### src/rtl/serial_id_pkg.sv
// Shared types and helpers for the serial ID reader: FSM states, word-count helper,
// and status-word bit positions.
package serial_id_pkg;

  typedef enum logic [1:0] {IDLE, LOAD, SHIFT} state_t;

  localparam int STAT_VALID_BIT = 31;
  localparam int STAT_BUSY_BIT  = 30;
  localparam int STAT_COUNT_W   = 16;

  function automatic int words_for(input int width);
    return (width + 31) / 32;
  endfunction

endpackage

### src/rtl/serial_id_shifter.sv
// Drives a DNA_PORT-style device at a divided clock and captures its serial ID MSB first;
// the shadow id only changes, in one cycle, when a full capture completes.
module serial_id_shifter
  import serial_id_pkg::*;
#(
  parameter int ID_WIDTH    = 57,
  parameter int HALF_PERIOD = 16
) (
  input  logic                clk_48,
  input  logic                rst_n,
  input  logic                start,
  output logic                sid_clk,
  output logic                sid_read,
  output logic                sid_shift,
  input  logic                sid_dout,
  output logic [ID_WIDTH-1:0] id,
  output logic                id_valid,
  output logic                busy,
  output logic                done
);

  localparam int DW = $clog2(HALF_PERIOD);
  localparam int CW = $clog2(ID_WIDTH + 1);
  localparam logic [DW-1:0] DIV_LOAD = DW'(HALF_PERIOD - 1);
  localparam logic [CW-1:0] LAST_BIT = CW'(ID_WIDTH - 1);

  state_t              state;
  logic [DW-1:0]       div;
  logic [CW-1:0]       bit_cnt;
  logic [ID_WIDTH-1:0] shreg;
  logic [ID_WIDTH-1:0] shreg_next;

  assign shreg_next = {shreg[ID_WIDTH-2:0], sid_dout};
  assign busy       = (state != IDLE);

  always_ff @(posedge clk_48) begin
    if (!rst_n) begin
      state     <= IDLE;
      div       <= DIV_LOAD;
      sid_clk   <= 1'b0;
      sid_read  <= 1'b0;
      sid_shift <= 1'b0;
      bit_cnt   <= '0;
      id        <= '0;
      id_valid  <= 1'b0;
      done      <= 1'b0;
    end else begin
      done <= 1'b0;
      if (state == IDLE) begin
        div     <= DIV_LOAD;
        sid_clk <= 1'b0;
        if (start) state <= LOAD;
      end else if (div != '0) begin
        div <= div - 1'b1;
      end else begin
        div     <= DIV_LOAD;
        sid_clk <= ~sid_clk;
        // Falling edge of sid_clk: the only point where pins move and data is sampled
        if (sid_clk) begin
          case (state)
            LOAD: begin
              if (!sid_read) begin
                sid_read <= 1'b1;
              end else begin
                sid_read  <= 1'b0;
                sid_shift <= 1'b1;
                shreg     <= shreg_next;
                bit_cnt   <= CW'(1);
                state     <= SHIFT;
              end
            end
            SHIFT: begin
              shreg   <= shreg_next;
              bit_cnt <= bit_cnt + 1'b1;
              if (bit_cnt == LAST_BIT) begin
                sid_shift <= 1'b0;
                id        <= shreg_next;
                id_valid  <= 1'b1;
                done      <= 1'b1;
                state     <= IDLE;
              end
            end
            default: state <= IDLE;
          endcase
        end
      end
    end
  end

endmodule

### src/rtl/axi_serial_id_reader.sv
// Serial ID reader with a register window: ID words, a status/control word with a
// capture counter, and a software start that is ignored while a capture is running.
module axi_serial_id_reader
  import serial_id_pkg::*;
#(
  parameter int ID_WIDTH    = 57,
  parameter int HALF_PERIOD = 16,
  parameter int ADDR_BITS   = 2,
  parameter int AUTO_START  = 1
) (
  input  logic                 clk_48,
  input  logic                 rst_n,
  input  logic                 avalid,
  output logic                 aready,
  input  logic [ADDR_BITS+1:2] aaddr,
  input  logic                 awrite,
  input  logic [31:0]          awdata,
  output logic                 bvalid,
  output logic [31:0]          bdata,
  output logic                 sid_clk,
  output logic                 sid_read,
  output logic                 sid_shift,
  input  logic                 sid_dout,
  output logic [ID_WIDTH-1:0]  id,
  output logic                 id_valid
);

  localparam int NW = words_for(ID_WIDTH);
  localparam logic [ADDR_BITS-1:0] STATUS_ADDR = ADDR_BITS'(NW);

  logic                    busy;
  logic                    done;
  logic                    start_pend;
  logic                    launch;
  logic                    start_wr;
  logic [STAT_COUNT_W-1:0] count;
  logic [NW*32-1:0]        id_pad;
  logic [31:0]             status_word;
  logic [31:0]             rdata;
  logic                    unused_wdata;

  serial_id_shifter #(
    .ID_WIDTH    (ID_WIDTH),
    .HALF_PERIOD (HALF_PERIOD)
  ) u_shifter (
    .clk_48    (clk_48),
    .rst_n     (rst_n),
    .start     (start_pend),
    .sid_clk   (sid_clk),
    .sid_read  (sid_read),
    .sid_shift (sid_shift),
    .sid_dout  (sid_dout),
    .id        (id),
    .id_valid  (id_valid),
    .busy      (busy),
    .done      (done)
  );

  assign aready       = bvalid;
  assign unused_wdata = ^awdata[31:1];
  assign launch       = start_pend & ~busy;
  // busy is sampled before the completing edge, so a start landing on completion is dropped
  assign start_wr     = bvalid & avalid & awrite & (aaddr == STATUS_ADDR) & awdata[0] & ~busy;

  always_comb begin
    status_word                   = '0;
    status_word[STAT_VALID_BIT]   = id_valid;
    status_word[STAT_BUSY_BIT]    = busy;
    status_word[STAT_COUNT_W-1:0] = count;
    id_pad                        = '0;
    id_pad[ID_WIDTH-1:0]          = id;
    rdata                         = '0;
    if (aaddr == STATUS_ADDR) rdata = status_word;
    for (int i = 0; i < NW; i++) begin
      if (aaddr == ADDR_BITS'(i)) rdata = id_pad[32*i +: 32];
    end
  end

  always_ff @(posedge clk_48) begin
    if (!rst_n) begin
      bvalid     <= 1'b0;
      bdata      <= '0;
      start_pend <= (AUTO_START != 0);
      count      <= '0;
    end else begin
      bvalid <= avalid & ~bvalid;
      if (avalid && !bvalid) bdata <= rdata;
      if (launch) start_pend <= 1'b0;
      else if (start_wr) start_pend <= 1'b1;
      if (done) count <= count + 1'b1;
    end
  end

endmodule
### config.mk
export PLATFORM = asap7
export DESIGN_NAME = axi_serial_id_reader
export DESIGN_NICKNAME = d
export VERILOG_FILES = /design/src/rtl/serial_id_pkg.sv /design/src/rtl/serial_id_shifter.sv /design/src/rtl/axi_serial_id_reader.sv
export SDC_FILE = /design/constraint.sdc
export NUM_CORES = 1
export LEC_CHECK = 0
export ABC_CLOCK_PERIOD_IN_PS = 400
export BUFFER_PORTS_ARGS = -buffer_cell BUFx2_ASAP7_75t_R
export CORE_UTILIZATION = 30
export CORNER = BC
export CTS_CLUSTER_DIAMETER = 10
export DETAILED_ROUTE_END_ITERATION = 7
export GPL_TIMING_DRIVEN = 0
export PLACE_DENSITY_LB_ADDON = 0.1
export SYNTH_ARGS = -nofsm -noshare
export SYNTH_HDL_FRONTEND = slang
export SYNTH_SLANG_ARGS = --single-unit
### constraint.sdc
# times in ps, capacitances in fF
create_clock -name clk_48 -period 400 [get_ports clk_48]
set_clock_uncertainty 15 [all_clocks]
set_input_delay 20 -clock clk_48 [delete_from_list [all_inputs] [get_ports clk_48]]
set_output_delay 20 -clock clk_48 [all_outputs]
set_load 1 [all_outputs]
# [Yosys cells after proc, flatten, opt, wreduce, memory -nomap -nowiden]
# Cells that the tools add are included.
# Widths: inputs -> output; s select.
[totals] regBits=180 output_inout_bits=95 wordCells=81
[op_classes] bitwise=14 muxes=21 n_eq_ne=11 n_reduce_logical=18 n_addsub=3
[ops] cell="$pmux 56 s2" count=1
[ops] cell="$mux 32" count=3
[ops] cell="$mux 56" count=1
[ops] cell="$add 16x1->16 const B" count=1
[ops] cell="$reduce_and 5->1" count=3
[ops] cell="$mux 2" count=6
[ops] cell="$pmux 6 s2" count=1
[ops] cell="$reduce_and 6->1" count=2
[ops] cell="$reduce_bool 2->1" count=4
[ops] cell="$and 1x1->1" count=7
[ops] cell="$not 1->1" count=7
[ops] cell="$add 6x1->6 const B" count=1
[ops] cell="$eq 6x6->1 const B" count=1
[ops] cell="$mux 1" count=6
[ops] cell="$mux 6" count=1
[ops] cell="$ne 2x1->1 const B" count=3
[ops] cell="$ne 3x1->1 const B" count=2
[ops] cell="$reduce_or 5->1" count=1
[ops] cell="$eq 2x1->1 const B" count=2
[ops] cell="$eq 2x2->1 const B" count=2
[ops] cell="$logic_not 2->1" count=2
[ops] cell="$pmux 2 s2" count=1
[ops] cell="$reduce_and 4->1" count=1
[ops] cell="$reduce_bool 4->1" count=1
[ops] cell="7 further kinds" count=7

# [Longest topological paths before layout]
# Gate-level depths: netlist of the first run.
[logic_depth] depth_word=7 ltp_mapped=7

# [Cells and area by module]
# A second synthesis of the first run with hierarchy kept.
[unflattened] cells_unflattened=860 area_unflattened_um2=111.129
[by_module_without_submodules] mod="serial_id_shifter" area_per_inst_um2=75.364 instances=1 cells_per_inst=579
[by_module_without_submodules] mod="axi_serial_id_reader" area_per_inst_um2=35.765 instances=1 cells_per_inst=281

# [Worst setup path after synthesis of the first run]
# No wires, ideal clock.
[synth_timing] path_kind="flip-flop to flip-flop" start="reg u_shifter.state[1]" end="reg u_shifter.shreg[17]" arrival_time_ps=183.0 path_buffers=2 path_stages_with_launch=8 period_less_slack_ps=213.0 path_slack_ps=187.0 setup_ps=15.1 path_cell_list="DFFHQNx1 -> INVx1 -> OR3x2 -> AOI211x1 -> BUFx3 -> BUFx3 -> NAND2x1 -> OA21x2"
[synth_via] elab_chain_cells=3 word_cells_on_any_way=8 cone_classes="3 x eq/ne; 1 x mux; 1 x bitwise; 3 x reduce/logical"
[synth_lines] item="start, declared" line_no="serial_id_shifter.sv:27" rtl="state_t state;"
[synth_lines] item="start signal, assigned" line_no="serial_id_shifter.sv:38" rtl="state <= IDLE;"
[synth_lines] item="start signal, assigned" line_no="serial_id_shifter.sv:52" rtl="if (start) state <= LOAD;"
[synth_lines] item="start signal, assigned" line_no="serial_id_shifter.sv:69" rtl="state <= SHIFT;"
[synth_lines] item="$eq 2x1->1 (tied with other cells)" line_no="serial_id_shifter.sv:60" rtl="case (state)"
[synth_lines] item="$ne 2x1->1 (no line) (tied with other cells)"
[synth_lines] item="$reduce_and 6->1 (no line)"
[synth_lines] item="end signal, assigned" line_no="serial_id_shifter.sv:67" rtl="shreg <= shreg_next;"
[synth_lines] item="end signal, assigned" line_no="serial_id_shifter.sv:73" rtl="shreg <= shreg_next;"
[synth_lines] item="end, declared" line_no="serial_id_shifter.sv:30" rtl="logic [ID_WIDTH-1:0] shreg;"
# Parallel ways exist; a longest one is shown, timed or not.
# A chain may end at the register's enable or synchronous reset.

# [Final worst setup path of the first run]
# Ends and elaborated chain as after synthesis.

==> summary.md, run 1 <==
| Metric | Value |
|---|---|
| 1st-iter DRT viols | around 130 |
| Critical Path Sink Type | register |
| Worst path bufs/invs | 3 |
| Placed cell count | approximately 1100 |
| Final TNS setup | 0 ps |
| Largest stage delay, worst path | 48 ps |
| CTS resizes | 0 |
| Top sig layer | M5 |
| Sw Pwr | 0.334 mW |
| Die outline height | 21.3 um |
| Final Non-Filler Cells | roughly 1200 |
| Area occupied by multi-input gates | 47.0 um^2 |
| Post-synthesis simple-gate area fraction | 18.3% |
| Period utilisation layout | approximately three fifths |
| Total grt overflow | 0 |
| Post-Synthesis Cells | 872 |
| Worst setup margin | 156 ps |
| P per Cell Area | around 11000 mW/mm^2 |
| ANT nets after route | 0 |
| Leakage | 82.9 nW |
| Post-CTS setup buffers | 0 |
| Die W | 21.3 um |
| Clock slew at reported path FFs | about 14 ps |
| Cell Area, Synth | between 100 and 150 um^2 |
| Yosys warns | 1 |
| WL/cell | ~2.3 um |
| Final WL | 2620 um |
| Outcome | finished clean |
| Vias | 7529 |
| TritonCTS Sinks | 180 |
| Hold Path Class | in2reg |
| Drt via density | 6.47 |
| Delay-heaviest family, CP | buffers and inverters |
| M3 wire len | around 1200 um |
| Drt first pass iters | 4 |
| Pin count of the biggest net entering global routing | 17 |
| Endpoints failing hold | 0 |
| Syn_nets | 911 |
| Comb pwr share | 6.6% |
| Max-cap violation count | 0 |
| Fin crit period | 244 ps |
| Crit start category | register |
| RSZ-0062 raised after global routing | false |
| Setup-failing EPs final | 0 |
| XOR/XNOR share of the synthesized area | less than 1% |
| Internal | 1.09 mW |
| Slew headroom | 80.5% |
| Residual DRC | 0 |
| CTS HTree Levels | 4 |
| CTS tree | built |
| Worst IR Drop VDD | 3.91 mV |
| Largest family of logic cells by synthesized area | compound AO/OA/AOI/OAI gates |
| Synthesis-to-finish area growth | 16.4% |
| Total CTS buffers | 17 |
| Die footprint | 453 um^2 |
| CP most frequent cell | BUFx3 |
| Register area share after synthesis | 47.0% |
| Ys flop type | DFFHQNx1 |
| Part of the power in registers | 49.2% |
| Compound-Gate Fraction of Synth Area | 22.9% |
| Worst slew pin tran | 62.3 ps |
| Insertion delay to the later sink of the worst-skew pair | 64 ps |
| Req. time, crit path | 440 ps |
| First-pass GRT wire length | 3940 um |
| CP arrival | 284 ps |
| Switch share | 23.4% |
| Share of flip-flops with an asynchronous set or reset | 0% |
| Placeable core region | approximately 370 um^2 |
| DP Worst Slack | 153 ps |
| Syn_area_per_cell | 0.128 um^2 |
| Max clock buf depth | 2 |
| Storage cell area | 52.5 um^2 |
| Port bufs | 99 |
| # IOs | 134 |
| Core Util, Final | 35.3% |
| Adder-cell share of the synthesized area | 0% |
| Final Hold Slack | 3.85 ps |
| Yosys reg bits | 180 |
| Ant. Diodes | 0 |
| Setup Crit Path Kind | reg2reg |
| GP Congestion | 0.545 |
| Filler cells | ~1900 |
| Clock power share | 44.2% |
| M2 wire length | 1200 um |
| GRT Total Usage | 7.03% |
| Routed wl M4 | 102 um |
| Synth cell types | 32 |
| Critical Path Slowest Stage Cell | DFFHQNx1 |
| Most common cell after layout, fill and taps aside | DFFHQNx1 |
| Fmax | 4090 MHz |
| Rows | 71 |
| Largest driver fanout on the critical path | 10 |
| Initial Util | 30.3% |
| Half-perimeter wire length after detailed placement | 1940 um |
| Slew Limit Fails | 0 |
| Commonest non-fill, non-tap cells in the layout | 180 x DFFHQNx1, 163 x INVx1, 159 x BUFx2 |
| Nets | 1047 |
| Layout cell share with drive strength beyond 1 | 38.8% |
| CP Cell Sequence | INVx1 -> OR3x2 -> AOI211x1 -> BUFx3 -> BUFx3 -> NAND2x1 -> OA21x2 |
| CTS root buf | BUFx4 |
| Number of global-route vias before repair | slightly above 7000 |
| Hold-fix buffers, CTS | 18 |
-- worst register-to-register path, stage delays in order, from the launching register on --
cell      delay, ps
DFFHQNx1         48
INVx1            28
OR3x2            23
AOI211x1         33
BUFx3            33
BUFx3            27
NAND2x1          14
OA21x2           17
-- path summary, 6_finish.rpt --
| path | from | to | slack [ps] | cells after the start |
|---|---|---|---|---|
| min | aaddr[3] | bdata[26] | 4 | 4 |
| max | u_shifter.state[1] | u_shifter.shreg[17] | 156 | 7 |
| min reg2reg | bdata[25] | bdata[25] | 21 | 1 |
| max reg2reg | u_shifter.state[1] | u_shifter.shreg[17] | 156 | 7 |
-- logic make-up after synthesis --
family,Yosys count
simple gates,230
buf+inv,221
flops,180
compound gates,235
xor+xnor,6
-- power groups by stage --
stage / registers, mW / logic (mW) / clock network [mW]
2_1_floorplan: 0.721 / 0.0710 / 0
3_3_place_gp: 0.723 / 0.0921 / 0
5_1_grt: 0.702 / 0.100 / 0.661
3_5_place_dp: 0.722 / 0.0921 / 0
4_1_cts: 0.702 / 0.0959 / 0.643
6_report: 0.701 / 0.0945 / 0.630
-- metal layers --
layer  GRT usage, %  up-vias
M3             13.8      251
M2             16.9     4112
M7                0        -
M4             1.61       84
M5             1.94        0
M6                0        0
M1                -     3082
-- sequential cells by signal, indices dropped and copies added, names as in the netlist --
signal	count
start_pend	1
u_shifter.id	57
aready	1
count	16
u_shifter.div	4
u_shifter.id_valid	1
bdata	32
u_shifter.sid_read	1
u_shifter.sid_shift	1
u_shifter.bit_cnt	6
u_shifter.sid_clk	1
u_shifter.state	2
u_shifter.shreg	56
u_shifter.done	1
-- Yosys cell counts, drive strengths merged (9+ instances only) --
master,n,area share (%)
OA21,56,5.1
NAND2,149,12
NOR2,20,1.6
AND2,12,0.94
OAI21,22,2.3
OA211,101,11
INV,163,6.4
AND3,17,1.3
AO21,44,3.4
OR3,9,0.72
DFFHQN,180,47
OR2,10,0.78
BUF,58,4.5
-- layout make-up --
class,instances,area share [%]
Sequential cell,180,40.4
Multi-Input combinational cell,471,36.2
Timing Repair Buffer,117,6.56
Inverter,163,5.48
Buffer,58,3.87
Clock buffer,25,3.86
Tap cell,142,3.18
Clock inverter,7,0.505
-- metrics by stage --
step	instance area [um^2]	power (mW)
after CTS	130	1.44
after global routing	130	1.46
after global placement	123	0.815
final	130	1.43
after detailed placement	123	0.814
after floorplan	112	0.792
Power figures use the tool's default switching activity.
==> inputs of run 2 (changes only) <==
--- a/config.mk
+++ b/config.mk
@@ -5,7 +5,7 @@
 export SDC_FILE = /design/constraint.sdc
 export NUM_CORES = 1
 export LEC_CHECK = 0
-export ABC_CLOCK_PERIOD_IN_PS = 400
+export ABC_CLOCK_PERIOD_IN_PS = 220
 export BUFFER_PORTS_ARGS = -buffer_cell BUFx2_ASAP7_75t_R
 export CORE_UTILIZATION = 30
 export CORNER = BC
==> constraint.sdc (replaced) <==
# times in ps, capacitances in fF
create_clock -name clk_48 -period 220 [get_ports clk_48]
set_clock_uncertainty 15 [all_clocks]
set_input_delay 11 -clock clk_48 [delete_from_list [all_inputs] [get_ports clk_48]]
set_output_delay 11 -clock clk_48 [all_outputs]
set_load 1 [all_outputs]
==> run 2 against run 1 <==
Against the previous run: clock power rose by 83%; sequential power rose by 81%; register-to-register slack got worse by 150 ps; combinational power rose by 85%; cell area rose by 1.7%; worst setup slack got worse by 150 ps; routed wire length rose by 1.4%; global-route usage barely moved; critical path depth fell by 1; final cell count rose by 2.1%; via count rose by 2.4%; count of clock-buffer cells in the layout did not move; largest cell class unchanged; largest power group unchanged.
==> summary.md, run 2 (synthesis results as in run 1) <==
| Metric | Value |
|---|---|
| Outcome | finished clean |
| 1st-iter DRT viols | 106 |
| Placed inst area | 123 um^2 |
| Crit start category | register |
| Die footprint | 453 um^2 |
| Delay-heaviest family, CP | simple AND/OR/NAND/NOR gates |
| ANT nets after route | 0 |
| Max-cap violation count | 0 |
| Insertion delay to the later sink of the worst-skew pair | approximately 65 ps |
| P per Cell Area | 19700 mW/mm^2 |
| Drt via density | 6.50 |
| Slew headroom | 80.5% |
| Worst path bufs/invs | 1 |
| DP Worst Slack | -27.1 ps |
| GP Congestion | 0.545 |
| Fmax | ~4600 MHz |
| Req. time, crit path | 260 ps |
| CP Cell Sequence | OR5x1 -> BUFx3 -> OR4x1 -> OR2x2 -> OAI21x1 -> AND3x2 |
| CP arrival | 256 ps |
| CTS tree | built |
| Worst slew pin tran | 62.3 ps |
| Hold Path Class | in2reg |
| Fin crit period | about 220 ps |
| Die W | ~21 um |
| Half-perimeter wire length after detailed placement | 1940 um |
| Pin count of the biggest net entering global routing | 17 |
| Critical Path Slowest Stage Cell | DFFHQNx2 |
| Die outline height | 21.3 um |
| Placeable core region | 369 um^2 |
| Most common cell after layout, fill and taps aside | DFFHQNx1 |
| Drt first pass iters | 4 |
| First-pass GRT wire length | approximately 4000 um |
| GRT Total Usage | under 10% |
| Commonest non-fill, non-tap cells in the layout | 178 x DFFHQNx1, 161 x INVx1, 161 x BUFx2 |
| Largest regs | u_shifter.id: 57 flops, u_shifter.shreg: 56 flops, bdata: 32 flops |
| Port bufs | 99 |
| WL/cell | 2.24 um |
| Period utilisation layout | 98.3% |
| Final WL | around 2700 um |
| Residual DRC | 0 |
| Leakage | approximately 86 nW |
| Max reg flops | 57 |
| Worst IR Drop VDD | 7.17 mV |
| Initial Util | 30.3% |
| Ant. Diodes | 0 |
| # IOs | 134 |
| Fin area | 132 um^2 |
| Largest Register | u_shifter.id |
| Largest stage delay, worst path | 51 ps |
| Endpoints failing hold | 0 |
| Largest driver fanout on the critical path | 7 |
| Nets | 1071 |
| Slew Limit Fails | 0 |
| Vias | 7711 |
| Setup-failing EPs final | 0 |
| Final Hold Slack | 3.56 ps |
| Total grt overflow | 0 |
| TritonCTS Sinks | 180 |
| Critical Path Sink Type | register |
| Worst setup margin | 3.65 ps |
| Synthesis-to-finish area growth | 18.4% |
| Max clock buf depth | 2 |
| Rows | 71 |
| Setup Crit Path Kind | reg2reg |
| Total CTS buffers | 17 |
| Clock slew at reported path FFs | 13 ps |
| Number of global-route vias before repair | 7129 |
| Layout cell share with drive strength beyond 1 | 40.6% |
| CTS HTree Levels | 4 |
| CTS root buf | BUFx4 |
==> run 2: path summary, 6_finish.rpt <==
check                    to  cells past startpoint  slack, ps      start
hold reg to reg   bdata[25]                      1         21  bdata[25]
setup reg to reg  count[15]                      6          4   count[0]
hold / removal    bdata[30]                      5          4   aaddr[2]
setup / recovery  count[15]                      6          4   count[0]
==> run 2: worst reg2reg max path, delay by kind of cell (launching register included) <==
family	cells	stage delay, ps
compound gates	1	11
buf+inv	1	19
flops	1	51
simple gates	4	112
==> run 2: cell type report <==
type | instances | area, um^2
fillers | 1907 | 236
flip-flops and latches | 180 | 52.5
multi-input cells | 471 | 47.0
repair buffers | 141 | 10.6
inverters | 163 | 7.16
plain buffers | 58 | 5.10
clock buffers | 25 | 5.02
well taps | 142 | 4.14
clock inverters | 7 | 0.656
==> run 2: routing by layer <==
| layer | routed length (um) | GRT usage [%] | vias to the layer above |
|---|---|---|---|
| M1 | - | - | 3130 |
| M3 | 1270 | 14.0 | 263 |
| M2 | 1210 | 17.0 | 4236 |
| M6 | 0 | 0 | 0 |
| M4 | 104 | 1.63 | 82 |
| M5 | 71 | 1.94 | 0 |
| M7 | 0 | 0 | - |
==> run 2: repair_timing <==
item	in CTS	in global routing
setup buffers	5	14
endpoints found under the setup margin	113	99
gates resized for setup	2	6
endpoints found under the hold margin	59	0
pin swaps	1	4
hold buffers	22	0
cloned	0	1
==> run 2: through the flow <==
step                      util [%]  std cells  TNS, ps  power (mW)
after global placement        33.4       1113    -1782        1.48
after global routing          35.9       1187    -2.32        2.66
after detailed placement      33.4       1113    -1758        1.48
after CTS                     35.5       1172        0        2.62
final                         35.9       1187        0        2.60
after floorplan                  -        872        0        1.44
==> run 2: report_power, final <==
part,leakage [nW],switching [mW],internal [mW]
Combinational,52.0,0.0918,0.0835
Clock,5.25,0.498,0.651
Sequential,28.7,0.0217,1.25
==> inputs of run 3 (changes only) <==
--- a/config.mk
+++ b/config.mk
@@ -5,7 +5,7 @@
 export SDC_FILE = /design/constraint.sdc
 export NUM_CORES = 1
 export LEC_CHECK = 0
-export ABC_CLOCK_PERIOD_IN_PS = 220
+export ABC_CLOCK_PERIOD_IN_PS = 260
 export BUFFER_PORTS_ARGS = -buffer_cell BUFx2_ASAP7_75t_R
 export CORE_UTILIZATION = 30
 export CORNER = BC
==> constraint.sdc (replaced) <==
# times in ps, capacitances in fF
create_clock -name clk_48 -period 260 [get_ports clk_48]
set_clock_uncertainty 15 [all_clocks]
set_input_delay 13 -clock clk_48 [delete_from_list [all_inputs] [get_ports clk_48]]
set_output_delay 13 -clock clk_48 [all_outputs]
set_load 1 [all_outputs]
==> run 3 against run 2 <==
Against the previous run: routed wire length shrank 1.1%; count of clock-buffer cells in the layout is the same; cell area shrank 1.5%; final cell count shrank 1.8%; critical endpoint is now u_shifter.shreg[17]; sequential power shrank 15%; total power shrank 15%; clock power shrank 16%; flip-flop and latch count is the same; utilization shrank 0.53 points; critical path depth grew 1.
==> summary.md, run 3 (synthesis results as in run 1) <==
| Metric | Value |
|---|---|
| WL/cell | 2.25 um |
| Residual DRC | 0 |
| Clock slew at reported path FFs | between 15 and 20 ps |
| GRT Total Usage | under 10% |
| Half-perimeter wire length after detailed placement | 1940 um |
| Drt via density | approximately 6.5 |
| Vias | about 7600 |
| Outcome | finished clean |
| 1st-iter DRT viols | 128 |
| Final Non-Filler Cells | between 1000 and 1500 |
| Worst slew pin tran | 63.4 ps |
| Die footprint | roughly 450 um^2 |
| CTS resizes | 0 |
| CTS root buf | BUFx4 |
| Port bufs | between 90 and 100 |
| Largest driver fanout on the critical path | 10 |
| DP Worst Slack | 12.9 ps |
| # IOs | about 130 |
| Commonest non-fill, non-tap cells in the layout | 180 x DFFHQNx1, 163 x INVx1, 162 x BUFx2 |
| Largest regs | u_shifter.id: 57 flops, u_shifter.shreg: 56 flops, bdata: 32 flops |
| CP arrival | 283 ps |
| Reg2reg setup slack | 17 ps |
| Final TNS setup | 0 ps |
| Slew Limit Fails | 0 |
| Fmax | 4110 MHz |
| CTS tree | built |
| Die W | 21.3 um |
| Leakage | around 83 nW |
| Final WL | 2630 um |
| Hold-fix buffers, CTS | 21 |
| Max clock buf depth | 2 |
| Drt first pass iters | 3 |
| Pin count of the biggest net entering global routing | 17 |
| Slew headroom | 80.2% |
| RSZ-0062 raised after global routing | false |
| Crit start category | register |
| Synthesis-to-finish area growth | 16.6% |
| Max-cap violation count | 0 |
| Total grt overflow | 0 |
| Layout cell share with drive strength beyond 1 | slightly below 40% |
| Setup Crit Path Kind | reg2reg |
| P per Cell Area | between 15000 and 20000 mW/mm^2 |
| Worst IR Drop VDD | between 6 and 7 mV |
| Req. time, crit path | approximately 300 ps |
| Placeable core region | 369 um^2 |
| Ant. Diodes | 0 |
| Die outline height | 21.3 um |
| Critical Path Sink Type | register |
| TritonCTS Sinks | 180 |
| GP Congestion | 0.545 |
| Post-CTS setup buffers | 0 |
| Max reg flops | between 50 and 60 |
| Insertion delay to the later sink of the worst-skew pair | approximately 65 ps |
| Period utilisation layout | between 90% and 100% |
| Largest Register | u_shifter.id |
| Setup-failing EPs final | 0 |
| Rows | 71 |
| Nets | about 1100 |
| Total CTS buffers | 17 |
| CTS HTree Levels | 4 |
| Fin crit period | 243 ps |
| Number of global-route vias before repair | 7101 |
| ANT nets after route | 0 |
| Endpoints failing hold | 0 |
| Most common cell after layout, fill and taps aside | DFFHQNx1 |
| Hold Path Class | in2reg |
| Worst setup margin | between 15 and 20 ps |
| Core Util, Final | 35.3% |
| Initial Util | 30.3% |
| Placed cell count | 1113 |
| First-pass GRT wire length | around 3900 um |
==> run 3: changes by cell type in the layout (fill, tap and decap cells not counted), sizes merged <==
| cell | previous run | this run |
|---|---|---|
| BUF | 224 | 203 |
==> run 3: per-stage QoR <==
step           total power [mW]  cell area [um^2]  hold WS, ps
3_3_place_gp               1.25               123         14.7
5_1_grt                    2.25               130        0.649
6_report                   2.20               130         3.24
2_1_floorplan              1.22               112        -1.99
4_1_cts                    2.22               130         1.34
3_5_place_dp               1.25               123         14.8
==> run 3: final cells by class <==
cell class | instances | area [um^2]
fillers | 1898 | 238
plain buffers | 58 | 5.03
clock inverters | 7 | 0.656
flip-flops and latches | 180 | 52.5
clock buffers | 25 | 5.02
inverters | 163 | 7.13
repair buffers | 120 | 8.75
well taps | 142 | 4.14
multi-input cells | 471 | 47.0
==> run 3: path summary, 6_finish.rpt <==
path | startpoint | cells after the start | to
max | u_shifter.state[1] | 7 | u_shifter.shreg[17]
min reg2reg | bdata[25] | 1 | bdata[25]
max reg2reg | u_shifter.state[1] | 7 | u_shifter.shreg[17]
min | rst_n | 5 | u_shifter.id_valid
==> run 3: where the power goes <==
part	total, mW	switching (mW)	internal [mW]
logic	0.146	0.0768	0.0694
clock network	0.971	0.420	0.551
registers	1.08	0.0188	1.06
total	2.20	0.516	1.68
==> run 3: worst max-delay path, cell delays in order (launching register included) <==
cell and delay (ps):
DFFHQNx1 48, INVx1 28, OR3x2 23, AOI211x1 31, BUFx3 31, BUFx3 26, NAND2x1 11, OA21x2 16
==> run 3: per-layer routing <==
layer / vias up / wire (um) / global-route usage [%]
M4: 83 / 105 / 1.63
M6: 0 / 0 / 0
M3: 249 / 1260 / 13.9
M7: - / 0 / 0
M1: 3088 / - / -
M2: 4141 / 1190 / 16.9
M5: 0 / 71 / 1.94
